===== src/rtl/button_repeat_n.sv =====
// Multi-channel button front end: 2-FF sync, sampled debounce, press/release edges,
// typematic auto-repeat (delay, slow, fast phases) and a one-shot long-press event.
module button_repeat_n #(
    parameter int unsigned N_BTN       = 7,
    parameter int unsigned CLK_HZ      = 100_000_000,
    parameter int unsigned SAMPLE_HZ   = 1000,
    parameter int unsigned DB_SAMPLES  = 4,
    parameter int unsigned DELAY_TICKS = 400,
    parameter int unsigned SLOW_TICKS  = 100,
    parameter int unsigned FAST_AFTER  = 8,
    parameter int unsigned FAST_TICKS  = 25,
    parameter int unsigned LONG_TICKS  = 1000
) (
    input  logic             clk,
    input  logic             rst,
    input  logic [N_BTN-1:0] btn_n,
    output logic [N_BTN-1:0] pressed,
    output logic [N_BTN-1:0] press_pulse,
    output logic [N_BTN-1:0] release_pulse,
    output logic [N_BTN-1:0] repeat_pulse,
    output logic [N_BTN-1:0] long_pulse,
    output logic             any_pressed
);

    localparam int unsigned DIV   = (CLK_HZ / SAMPLE_HZ < 1) ? 1 : CLK_HZ / SAMPLE_HZ;
    localparam int unsigned DIV_W = $clog2(DIV) + 1;
    localparam int unsigned MAX_A = (DELAY_TICKS > SLOW_TICKS) ? DELAY_TICKS : SLOW_TICKS;
    localparam int unsigned MAX_B = (FAST_TICKS > LONG_TICKS) ? FAST_TICKS : LONG_TICKS;
    localparam int unsigned MAX_T = (MAX_A > MAX_B) ? MAX_A : MAX_B;
    localparam int unsigned TW    = $clog2(MAX_T) + 1;
    localparam int unsigned DBW   = $clog2(DB_SAMPLES) + 1;
    localparam int unsigned RW    = $clog2(FAST_AFTER) + 1;

    typedef enum logic [1:0] {StIdle, StDelay, StSlow, StFast} state_e;

    logic [DIV_W-1:0] div_q;
    logic             sample_tick;
    logic [N_BTN-1:0] sync1_q, sync2_q;
    logic [N_BTN-1:0] pressed_nx;

    assign sample_tick = (div_q == DIV_W'(DIV - 1));

    always_ff @(posedge clk or posedge rst) begin
        if (rst) begin
            div_q       <= '0;
            sync1_q     <= '1;
            sync2_q     <= '1;
            any_pressed <= 1'b0;
        end else begin
            div_q       <= sample_tick ? '0 : div_q + 1'b1;
            sync1_q     <= btn_n;
            sync2_q     <= sync1_q;
            any_pressed <= |pressed_nx;
        end
    end

    for (genvar i = 0; i < N_BTN; i++) begin : g_ch
        state_e         state_q, state_d;
        logic [DBW-1:0] db_q, db_d;
        logic [TW-1:0]  tcnt_q, tcnt_d, tnext;
        logic [TW-1:0]  age_q, age_d;
        logic [RW-1:0]  rcnt_q, rcnt_d, rnext;
        logic           long_done_q, long_done_d;
        logic           pressed_q, pressed_d;
        logic           pp_q, pp_d, rp_q, rp_d, rep_q, rep_d, lp_q, lp_d;
        logic           toggle;
        logic           samp;

        assign samp  = ~sync2_q[i];
        assign tnext = tcnt_q + 1'b1;
        assign rnext = rcnt_q + 1'b1;

        always_comb begin
            state_d     = state_q;
            db_d        = db_q;
            tcnt_d      = tcnt_q;
            age_d       = age_q;
            rcnt_d      = rcnt_q;
            long_done_d = long_done_q;
            pressed_d   = pressed_q;
            pp_d        = 1'b0;
            rp_d        = 1'b0;
            rep_d       = 1'b0;
            lp_d        = 1'b0;
            toggle      = 1'b0;
            if (sample_tick) begin
                if (samp == pressed_q) begin
                    db_d = '0;
                end else if (db_q == DBW'(DB_SAMPLES - 1)) begin
                    db_d      = '0;
                    pressed_d = ~pressed_q;
                    toggle    = 1'b1;
                end else begin
                    db_d = db_q + 1'b1;
                end

                // A release edge overrides any repeat/long event due on the same tick.
                if (toggle) begin
                    pp_d        = ~pressed_q;
                    rp_d        = pressed_q;
                    state_d     = pressed_q ? StIdle : StDelay;
                    tcnt_d      = '0;
                    age_d       = '0;
                    rcnt_d      = '0;
                    long_done_d = 1'b0;
                end else if (state_q != StIdle) begin
                    if (age_q != TW'(LONG_TICKS)) age_d = age_q + 1'b1;
                    if (age_q == TW'(LONG_TICKS - 1) && !long_done_q) begin
                        lp_d        = 1'b1;
                        long_done_d = 1'b1;
                    end
                    tcnt_d = tnext;
                    case (state_q)
                        StDelay: begin
                            if (tnext == TW'(DELAY_TICKS)) begin
                                rep_d   = 1'b1;
                                tcnt_d  = '0;
                                rcnt_d  = RW'(1);
                                state_d = (FAST_AFTER == 1) ? StFast : StSlow;
                            end
                        end
                        StSlow: begin
                            if (tnext == TW'(SLOW_TICKS)) begin
                                rep_d  = 1'b1;
                                tcnt_d = '0;
                                rcnt_d = rnext;
                                if (rnext == RW'(FAST_AFTER)) state_d = StFast;
                            end
                        end
                        StFast: begin
                            if (tnext == TW'(FAST_TICKS)) begin
                                rep_d  = 1'b1;
                                tcnt_d = '0;
                                if (rcnt_q != '1) rcnt_d = rnext;
                            end
                        end
                        default: ;
                    endcase
                end
            end
        end

        always_ff @(posedge clk or posedge rst) begin
            if (rst) begin
                state_q     <= StIdle;
                db_q        <= '0;
                tcnt_q      <= '0;
                age_q       <= '0;
                rcnt_q      <= '0;
                long_done_q <= 1'b0;
                pressed_q   <= 1'b0;
                pp_q        <= 1'b0;
                rp_q        <= 1'b0;
                rep_q       <= 1'b0;
                lp_q        <= 1'b0;
            end else begin
                state_q     <= state_d;
                db_q        <= db_d;
                tcnt_q      <= tcnt_d;
                age_q       <= age_d;
                rcnt_q      <= rcnt_d;
                long_done_q <= long_done_d;
                pressed_q   <= pressed_d;
                pp_q        <= pp_d;
                rp_q        <= rp_d;
                rep_q       <= rep_d;
                lp_q        <= lp_d;
            end
        end

        assign pressed_nx[i]    = pressed_d;
        assign pressed[i]       = pressed_q;
        assign press_pulse[i]   = pp_q;
        assign release_pulse[i] = rp_q;
        assign repeat_pulse[i]  = rep_q;
        assign long_pulse[i]    = lp_q;
    end

endmodule


===== config.mk =====
export PLATFORM = ihp-sg13g2
export DESIGN_NAME = button_repeat_n
export DESIGN_NICKNAME = d
export VERILOG_FILES = /design/src/rtl/button_repeat_n.sv
export SDC_FILE = /design/constraint.sdc
export NUM_CORES = 1
export LEC_CHECK = 0
export BUFFER_PORTS_ARGS = -buffer_cell sg13g2_buf_2
export CAP_MARGIN = 20
export CORE_MARGIN = 22
export CORE_UTILIZATION = 60
export CTS_BUF_LIST = sg13g2_buf_16
export CTS_CLUSTER_DIAMETER = 60
export DETAILED_ROUTE_END_ITERATION = 12
export GPL_ROUTABILITY_DRIVEN = 0
export PLACE_DENSITY_LB_ADDON = 0.08
export SYNTH_ARGS = -nofsm -noshare
export SYNTH_HDL_FRONTEND = slang
export SYNTH_SLANG_ARGS = --single-unit

===== constraint.sdc =====
create_clock -name clk -period 9.03 [get_ports clk]
set_input_delay 0.4515 -clock clk [delete_from_list [all_inputs] [get_ports clk]]
set_output_delay 0.4515 -clock clk [all_outputs]
set_load 0.01 [all_outputs]

==> impl_metrics.tcl, run 1 <==
set metrics [dict create \
    outcome "finished, final reports clean" \
    finalSetupViolCount 0 \
    crit_path_max_incr_delay_ns 0.32 \
    critical_path.startpoint_type "flop" \
    die-height_um 272.6 \
    worst_path_arrival_ns 2.55 \
    grt_pass1_vias 13336 \
    ir_drop_mv 3.153 \
    postRouteAntennaNets 0 \
    num_antenna_cells 0 \
    post_synth_xor_area_fraction_pct 3.195 \
    grt.overflow.total 0 \
    worst_slew_margin_rel_pct 78.89 \
    setup.worst_path.class "flop to flop" \
    number_of_antenna_violations_at_the_first_check_in_global_routing 0 \
    initial_core_util_pct 60.50 \
    cp.required_ns 9.17 \
    pwr_density_cell_mw_per_mm2 92.88 \
    place_area_mm2 0.02964 \
    synth_compound_area_share_pct 12.59 \
    synthesis.area_per_instance_um2 14.94 \
    critPathMostFrequentCell "buf_1" \
    vias 13660 \
    htree_levels 3 \
    yosysWarningCount 1 \
    yosys.area.top_type "dfrbpq_1" \
    drv_slew 0 \
    timing.max_cap.violations 0 \
    area_share_of_and_or_nand_nor_cells_after_synthesis_pct 26.00 \
    synthFlopType "dfrbpq_1" \
    post_route_cell_area_mm2 0.03198 \
    synth_top_cells_by_count "dfrbpq_1 (292), o21ai_1 (233), buf_1 (209)" \
    area.growth.synth_to_final_pct 1.997 \
    port_buffers 44 \
    grt_first_pass_wirelength_um 83450 \
    dp_hpwl_um 38150 \
    clk_pin_slew_ns 0.02 \
    path_buf_inv 4 \
    track_usage_pct 9.084 \
    worstPathCellList "and4_1 > and4_1 > nand2_1 > buf_1 > buf_1 > buf_1 > buf_1 > or4_1 > or4_1 > nand3_1" \
    route.metal4.wl_um 1756 \
    clk_path_buf_depth 3 \
    first_pass_iters 4 \
    fmax_mhz 414.9 \
    die_footprint_mm2 0.07430 \
    clk-insertion-delay-late_ns 0.26 \
    top_level_ports 45 \
    maximum_number_of_pins_on_one_net_before_global_route_repair 9 \
    post_synth_instance_area_mm2 0.03135 \
    numClockSinks 292 \
    design.core.area_mm2 0.05182 \
    cts.root.buffer_cell "buf_16" \
    avgViaCountPerCell 6.861 \
    final_nets 1986 \
    max_fanout_violation_count 0 \
    setup-tns-final_ns 0 \
    rsz0062_at_grt "no" \
    synthMostInstantiatedCell "dfrbpq_1" \
    cts_repair_resize_count 0 \
    synthesized_flop_and_latch_total 292 \
    synthTopCellsByArea "dfrbpq_1 (46%), o21ai_1 (6.7%), buf_1 (4.8%), nor2_1 (3.9%), nand2_1 (3.6%)" \
    post_synth_inst_count 2098 \
    dp_cells 1926 \
    synth.yosys.seq_area_share_pct 45.63 \
    drt-initial-drc-count 760 \
    final_non_filler_cell_total 1991 \
    cp_top_family "simple AND/OR/NAND/NOR gates" \
    cts-buffers-inserted 49 \
    tightest_slew_ns 0.5293 \
    metal3_wirelength_um 22070 \
    rows 60 \
    filler_cell_count 2651 \
    cts_setup_buffers 0 \
    die-width_um 272.6 \
    finalWorstPathRequiredPeriod_ns 2.410 \
    muxShareOfSynthArea_pct 1.337 \
    period_share_pct 26.69 \
    detail_route.wirelength_um 51700 \
    synthDistinctLibCells 36 \
    worst-path-max-fanout 8 \
    finalHoldViolations 0 \
    worstHoldPathType "flop to flop" \
    post_route_cells_drive_above_1_share_pct 6.379 \
    p_leak_uw 1.413 \
    remaining_drc_errors 0 \
    final_core_util_pct 61.71 \
    tapCellCount 0 \
    mappedNetlistNets 2107 \
    setup.worst_path.end_class "flop" \
    wirelength_per_cell_um 25.97 \
    tritoncts_clock_tree "done" \
    main_combinational_cell_family_by_area_after_synthesis "simple AND/OR/NAND/NOR gates" \
    hold_buffers 0 \
    yosysTopAreaCellShare_pct 45.63 \
    setup_skew_after_layout_ns 0.005918 \
    design_power_total_uw 2970 \
    metal2Wirelength_um 27870 \
    slowest_stage "or4_1" \
]
[per-layer routing]
metal	track usage (%)	vias up	part of all wire (%)
Metal4	0.3589	4	3.4
Metal2	23.23	6303	54
Metal3	13.81	302	43
Metal1	-	7051	-
Metal5	0	-	0.0097
[state kept, by name, indices dropped and copies added, names as in the netlist, 14 cells and up]
signal / cells
g_ch.age_q: 77
g_ch.tcnt_q: 77
g_ch.rcnt_q: 28
g_ch.db_q: 21
div_q: 18
g_ch.state_q: 14
[path summary, 6_finish.rpt]
kind,start,to,slack (ns),cells past startpoint
hold reg to reg,sync1_q[0],sync2_q[0],0.19,0
hold / removal,sync1_q[0],sync2_q[0],0.19,0
min in group asynchronous,rst,g_ch[1].rcnt_q[1],0.50,2
setup reg to reg,div_q[0],g_ch[6].rcnt_q[2],6.62,10
max in group asynchronous,rst,g_ch[4].age_q[6],7.02,9
setup / recovery,div_q[0],g_ch[6].rcnt_q[2],6.62,10
[cells by family (layout without fill, tap and decap cells)]
kind of cell,after synthesis,after routing
AOI/OAI and AO/OA,407,407
xor gates and xnor gates,69,69
buffers and inverters,435,328
DFF,292,292
muxes,23,23
and+or+nand+nor,872,872
[layout make-up]
| cell class | instances | area, um2 | share of cell area, % |
|---|---|---|---|
| multi-input combinational | 1371 | 13520 | 42.28 |
| clock inverter | 16 | 110.7 | 0.3461 |
| clock buffer | 49 | 2223 | 6.951 |
| inverter | 94 | 511.7 | 1.600 |
| timing repair buffer | 169 | 1306 | 4.086 |
| sequential | 292 | 14300 | 44.74 |
[where the power goes]
group          total (uW)  internal, uW  switching [uW]
clock                1190           797             393
sequential           1750          1750            1.60
combinational        25.8          5.50            20.1
[layout by cell type, fill, tap and decap left out, types with 22 or more instances in the layout]
| master | n |
|---|---|
| o21ai_1 | 233 |
| xnor2_1 | 42 |
| xor2_1 | 27 |
| inv_1 | 101 |
| mux2_1 | 22 |
| and3_1 | 25 |
| nand2b_1 | 39 |
| a21oi_1 | 104 |
| nand3b_1 | 28 |
| nor4_1 | 41 |
| nor3_1 | 80 |
| buf_16 | 49 |
| and2_1 | 36 |
| nand2_1 | 156 |
| dfrbpq_1 | 292 |
| buf_2 | 44 |
| buf_1 | 125 |
| nor2_1 | 167 |
| a21o_1 | 41 |
| or2_1 | 34 |
| nand4_1 | 76 |
| nand3_1 | 104 |
| and4_1 | 23 |
[through the flow]
| step | setup slack (ns) | hold WS, ns |
|---|---|---|
| CTS | 6.619 | 0.1866 |
| global placement | 6.730 | 0.1839 |
| finish | 6.620 | 0.1907 |
| global route | 6.432 | 0.1877 |
| floorplan | 3.445 | 0.1836 |
| detailed placement | 6.611 | 0.1854 |
No activity file was read; power rests on OpenSTA's default activity.
==> inputs of run 2 (changes only) <==
Clock period 9.03 ns to 2.3 ns, I/O delays scaled along.
==> run 2 against run 1 <==
  * Register-to-register slack lost 6.3 ns
  * Wire length fell by 1.7%
  * Clock power increased to 4.6 times the previous value
  * Critical path depth is 2 lower
  * First-iteration DRC count up 1.4%
  * Flip-flop and latch count is the same
  * Power grew to 4.2 times the previous value
  * Critical endpoint is now g_ch[0].age_q[8]
  * Largest power group unchanged
==> impl_metrics.tcl, run 2 (synthesized netlist as in run 1, its figures left out) <==
set metrics [dict create \
    outcome "finished, final reports clean" \
    htree_levels 3 \
    drv_slew 0 \
    p_leak_uw 1.397 \
    worst-path-max-fanout 7 \
    setup.worst_path.end_class "flop" \
    avgViaCountPerCell 6.704 \
    timing.max_cap.violations 0 \
    finalHoldViolations 0 \
    remaining_drc_errors 0 \
    postRouteAntennaNets 0 \
    wirelength_per_cell_um 25.03 \
    worst_path_arrival_ns 2.16 \
    top_level_ports 45 \
    worst_slew_margin_rel_pct 81.57 \
    clk_pin_slew_ns 0.02 \
    most-common-layout-cells "dfrbpq_1 (292), o21ai_1 (233), nor2_1 (167)" \
    die_footprint_mm2 0.07430 \
    filler_cell_count 2534 \
    finalSetupViolCount 0 \
    critical_path.startpoint_type "flop" \
    first_pass_iters 5 \
    worstHoldPathType "input pin to asynchronous set/reset pin" \
    cts-buffers-inserted 52 \
    detail_route.wirelength_um 50810 \
    grt_first_pass_wirelength_um 82430 \
    grt.overflow.total 0 \
    numClockSinks 292 \
    setup_skew_after_layout_ns 0.008530 \
    vias 13610 \
    layout_commonest_cell "dfrbpq_1" \
    largest_registers "g_ch.age_q: 77 flops, g_ch.tcnt_q: 77 flops, g_ch.rcnt_q: 28 flops" \
    cts.root.buffer_cell "buf_16" \
    setup.worst_path.class "flop to flop" \
    number_of_antenna_violations_at_the_first_check_in_global_routing 0 \
    tightest_slew_ns 0.4621 \
    die-height_um 272.6 \
    finalWorstPathRequiredPeriod_ns 2.016 \
    fmax_mhz 495.9 \
    clk_path_buf_depth 3 \
    post_route_cells_drive_above_1_share_pct 7.488 \
    max_fanout_violation_count 0 \
    track_usage_pct 8.925 \
    cts_repair_resize_count 0 \
    dp_cells 1944 \
    ir_drop_mv 5.762 \
    cp.required_ns 2.44 \
    final_nets 2014 \
    pwr_density_cell_mw_per_mm2 380.9 \
    die-width_um 272.6 \
    ff_latch_area_mm2 0.01430 \
    grt_pass1_vias 13421 \
    tapCellCount 0 \
    period_share_pct 87.67 \
    initial_core_util_pct 60.50 \
    num_antenna_cells 0 \
    rsz0062_at_grt "no" \
    drt-initial-drc-count 771 \
    design.core.area_mm2 0.05182 \
    final_non_filler_cell_total 2030 \
    setup-tns-final_ns 0 \
    tritoncts_clock_tree "done" \
    area.growth.synth_to_final_pct 4.601 \
    clk-insertion-delay-late_ns 0.27 \
    multi_input_comb_area_mm2 0.01352 \
    rows 60 \
    maximum_number_of_pins_on_one_net_before_global_route_repair 9 \
    dp_hpwl_um 37370 \
    port_buffers 44 \
]
[run 2: path summary, 6_finish.rpt]
path	startpoint	end	slack (ns)	cells past startpoint
max in group asynchronous	rst	g_ch[0].rp_q	1.43	6
min reg2reg	sync1_q[6]	sync2_q[6]	0.19	0
min in group clk	sync1_q[6]	sync2_q[6]	0.19	0
min	rst	g_ch[3].long_done_q	0.17	3
max reg2reg	div_q[0]	g_ch[0].age_q[8]	0.28	8
max	div_q[0]	g_ch[0].age_q[8]	0.28	8
[run 2: through the flow]
stage	total power, uW	hold slack (ns)	cell area, um2	utilization [%]	worst slack, ns
after global routing	12740	0.1365	32790	63.28	0.1243
after floorplan	7010	0.1658	31350	-	0.7020
final	12490	0.1653	32790	63.28	0.2836
after detailed placement	7043	0.1842	29850	57.61	0.3075
after CTS	12540	0.1430	32790	63.28	0.2971
after global placement	7041	0.1851	29850	57.61	0.3873
[run 2: per-layer routing]
metal / routed length, um / GRT usage [%]
Metal4: 1043 / 0.04706
Metal5: 26 / 0
Metal2: 27620 / 22.43
Metal3: 22120 / 14.11
[run 2: repair_timing]
| action | 4_1_cts | 5_1_grt |
|---|---|---|
| endpoints found under the hold margin | 7 | 0 |
| setup buffers | 0 | 0 |
| hold buffers | 7 | 0 |
[run 2: report_power, final]
part           total (uW)  switching, uW  internal (uW)
Sequential           6880           5.75           6870
Combinational         115           82.1           32.7
Clock                5500           1720           3770
Total               12500           1810          10700
[run 2: cell type report]
class,count,share of cell area (%)
clock buffers,59,8.161
clock inverters,20,0.4592
inverters,94,1.577
multi-input cells,1371,41.23
flip-flops and latches,292,43.62
repair buffers,194,4.952
[run 2: worst max-delay path, cell delays in order, from the launching register on]
cell      delay (ns)
dfrbpq_1        0.22
and4_1          0.25
and4_1          0.27
buf_1           0.16
buf_1           0.14
and4_1          0.22
nand4_1         0.34
or3_1           0.22
a21oi_2         0.07
==> inputs of run 3 (changes only) <==
Clock period 2.3 ns to 1.9 ns, I/O delays scaled along.
==> run 3 against run 2 <==
  * Sequential share of layout area is 0.27 points higher
  * Register-to-register slack got worse by 0.17 ns
  * Sequential power grew 21%
  * Largest cell class unchanged
  * Via count grew 1.8%
  * Clock power is 3% higher
  * First-iteration DRC count is 4.3% higher
  * Utilization shrank 0.39 points
==> impl_metrics.tcl, run 3 (synthesized netlist as in run 1, its figures left out) <==
set metrics [dict create \
    vias 13851 \
    dp_hpwl_um 38850 \
    clk_path_buf_depth 3 \
    rows 60 \
    cp.required_ns 2.04 \
    pwr_density_cell_mw_per_mm2 433.7 \
    num_antenna_cells 0 \
    detail_route.wirelength_um 52000 \
    final.hold.worst_slack_ns 0.1913 \
    worst_path_arrival_ns 1.93 \
    dp_slack_ns 0.01694 \
    metal3_wirelength_um 22510 \
    rsz0062_at_grt "yes" \
    initial_core_util_pct 60.50 \
    track_usage_pct 9.125 \
    die_footprint_mm2 0.07430 \
    drv_slew 0 \
    grt_pass1_vias 13556 \
    finalWorstPathRequiredPeriod_ns 1.786 \
    route.metal4.wl_um 1400 \
    numClockSinks 292 \
    metal2Wirelength_um 28090 \
    ir_drop_mv 8.143 \
    worstHoldPathType "flop to flop" \
    top_level_ports 45 \
    grt_first_pass_wirelength_um 84070 \
    grt.overflow.total 0 \
    worstPathCellList "and4_2 > and4_1 > buf_1 > nand3_1 > buf_4 > buf_1 > nor3_2 > o21ai_1 > mux2_1" \
    final_core_util_pct 62.89 \
    worst_slew_margin_rel_pct 82.83 \
    crit_path_max_incr_delay_ns 0.24 \
    clk-insertion-delay-late_ns 0.26 \
    post_route_cells_drive_above_1_share_pct 7.359 \
    period_share_pct 94.01 \
    number_of_antenna_violations_at_the_first_check_in_global_routing 0 \
    path_buf_inv 3 \
    tightest_slew_ns 0.4306 \
    finalHoldViolations 0 \
    remaining_drc_errors 0 \
    cp_top_family "simple AND/OR/NAND/NOR gates" \
    largest_registers "g_ch.age_q: 77 flops, g_ch.tcnt_q: 77 flops, g_ch.rcnt_q: 28 flops" \
    final_non_filler_cell_total 2052 \
    critPathMostFrequentCell "buf_1" \
    drt-initial-drc-count 804 \
    setup.worst_path.end_class "flop" \
    worst-path-max-fanout 6 \
    max_fanout_violation_count 0 \
    setup.worst_path.class "flop to flop" \
    tapCellCount 0 \
    layout_commonest_cell "dfrbpq_1" \
    tritoncts_clock_tree "done" \
    die-width_um 272.6 \
    area.growth.synth_to_final_pct 3.953 \
    avgViaCountPerCell 6.750 \
    finalSetupViolCount 0 \
    fmax_mhz 559.9 \
    dp_cells 1967 \
    setup_skew_after_layout_ns 0.007894 \
    clk_pin_slew_ns 0.02 \
    timing.max_cap.violations 0 \
    cts-buffers-inserted 49 \
    p_leak_uw 1.372 \
    slowest_stage "and4_2" \
    htree_levels 3 \
    postLayoutSetupSlackWorst_ns 0.1139 \
    setup-tns-final_ns 0 \
    final_nets 2048 \
    wirelength_per_cell_um 25.34 \
    most-common-layout-cells "dfrbpq_1 (292), o21ai_1 (233), nor2_1 (167)" \
    cts.root.buffer_cell "buf_16" \
    first_pass_iters 4 \
    critical_path.startpoint_type "flop" \
    die-height_um 272.6 \
    postRouteAntennaNets 0 \
    design.core.area_mm2 0.05182 \
    port_buffers 44 \
    maximum_number_of_pins_on_one_net_before_global_route_repair 9 \
    outcome "finished, final reports clean" \
]
==> run 3: cell types whose count changed in the layout (fill, tap and decap cells not counted), sizes merged <==
| cell | delta |
|---|---|
| inv | -5 |
| buf | +27 |
==> run 3: per-layer routing <==
layer   vias up  GRT usage [%]  share of wire, %
Metal1     7178              -                 -
Metal2     6391          23.70                54
Metal3      282          13.79                43
Metal4        0        0.08825               2.7
Metal5        -              0                 0
==> run 3: final timing paths <==
check	startpoint	slack (ns)	to	cells after the start
max	div_q[0]	0.11	g_ch[3].rcnt_q[0]	9
max in group asynchronous	rst	1.06	g_ch[4].state_q[1]	5
max reg2reg	div_q[0]	0.11	g_ch[3].rcnt_q[0]	9
min reg2reg	sync1_q[6]	0.19	sync2_q[6]	0
min	sync1_q[6]	0.19	sync2_q[6]	0
min in group asynchronous	rst	0.20	g_ch[2].age_q[5]	3
==> run 3: cell type report <==
type | instances | area [um2]
fill | 2651 | 19230
sequential | 292 | 14300
multi-input combinational | 1371 | 13520
clock buffer | 49 | 2223
timing repair buffer | 231 | 1914
inverter | 94 | 517.1
clock inverter | 15 | 108.9
==> run 3: through the flow <==
stage	power [uW]	cell area [um2]
2_1_floorplan	8486	31350
3_3_place_gp	8523	30000
3_5_place_dp	8525	30000
4_1_cts	14200	32450
5_1_grt	14420	32590
6_report	14130	32590
==> run 3: where the power goes <==
| group | switching (uW) | internal (uW) |
|---|---|---|
| combinational | 99.4 | 37.5 |
| clock | 1870 | 3790 |
| sequential | 7.85 | 8320 |
==> run 3: what timing repair did <==
| action | 4_1_cts | 5_1_grt |
|---|---|---|
| gates resized for setup | 0 | 2 |
| hold buffers | 7 | 0 |
| hold endpoints to repair | 7 | 0 |
| endpoints found under the setup margin | 0 | 63 |
| setup buffers | 0 | 14 |
==> run 3: worst reg2reg max path: cells and delay by family (launching register included) <==
family,cells,stage delay (ns)
flip-flops,1,0.23
AO/OA/AOI/OAI,1,0.18
AND/OR/NAND/NOR,4,0.71
multiplexers,1,0.17
buffers and inverters,3,0.37
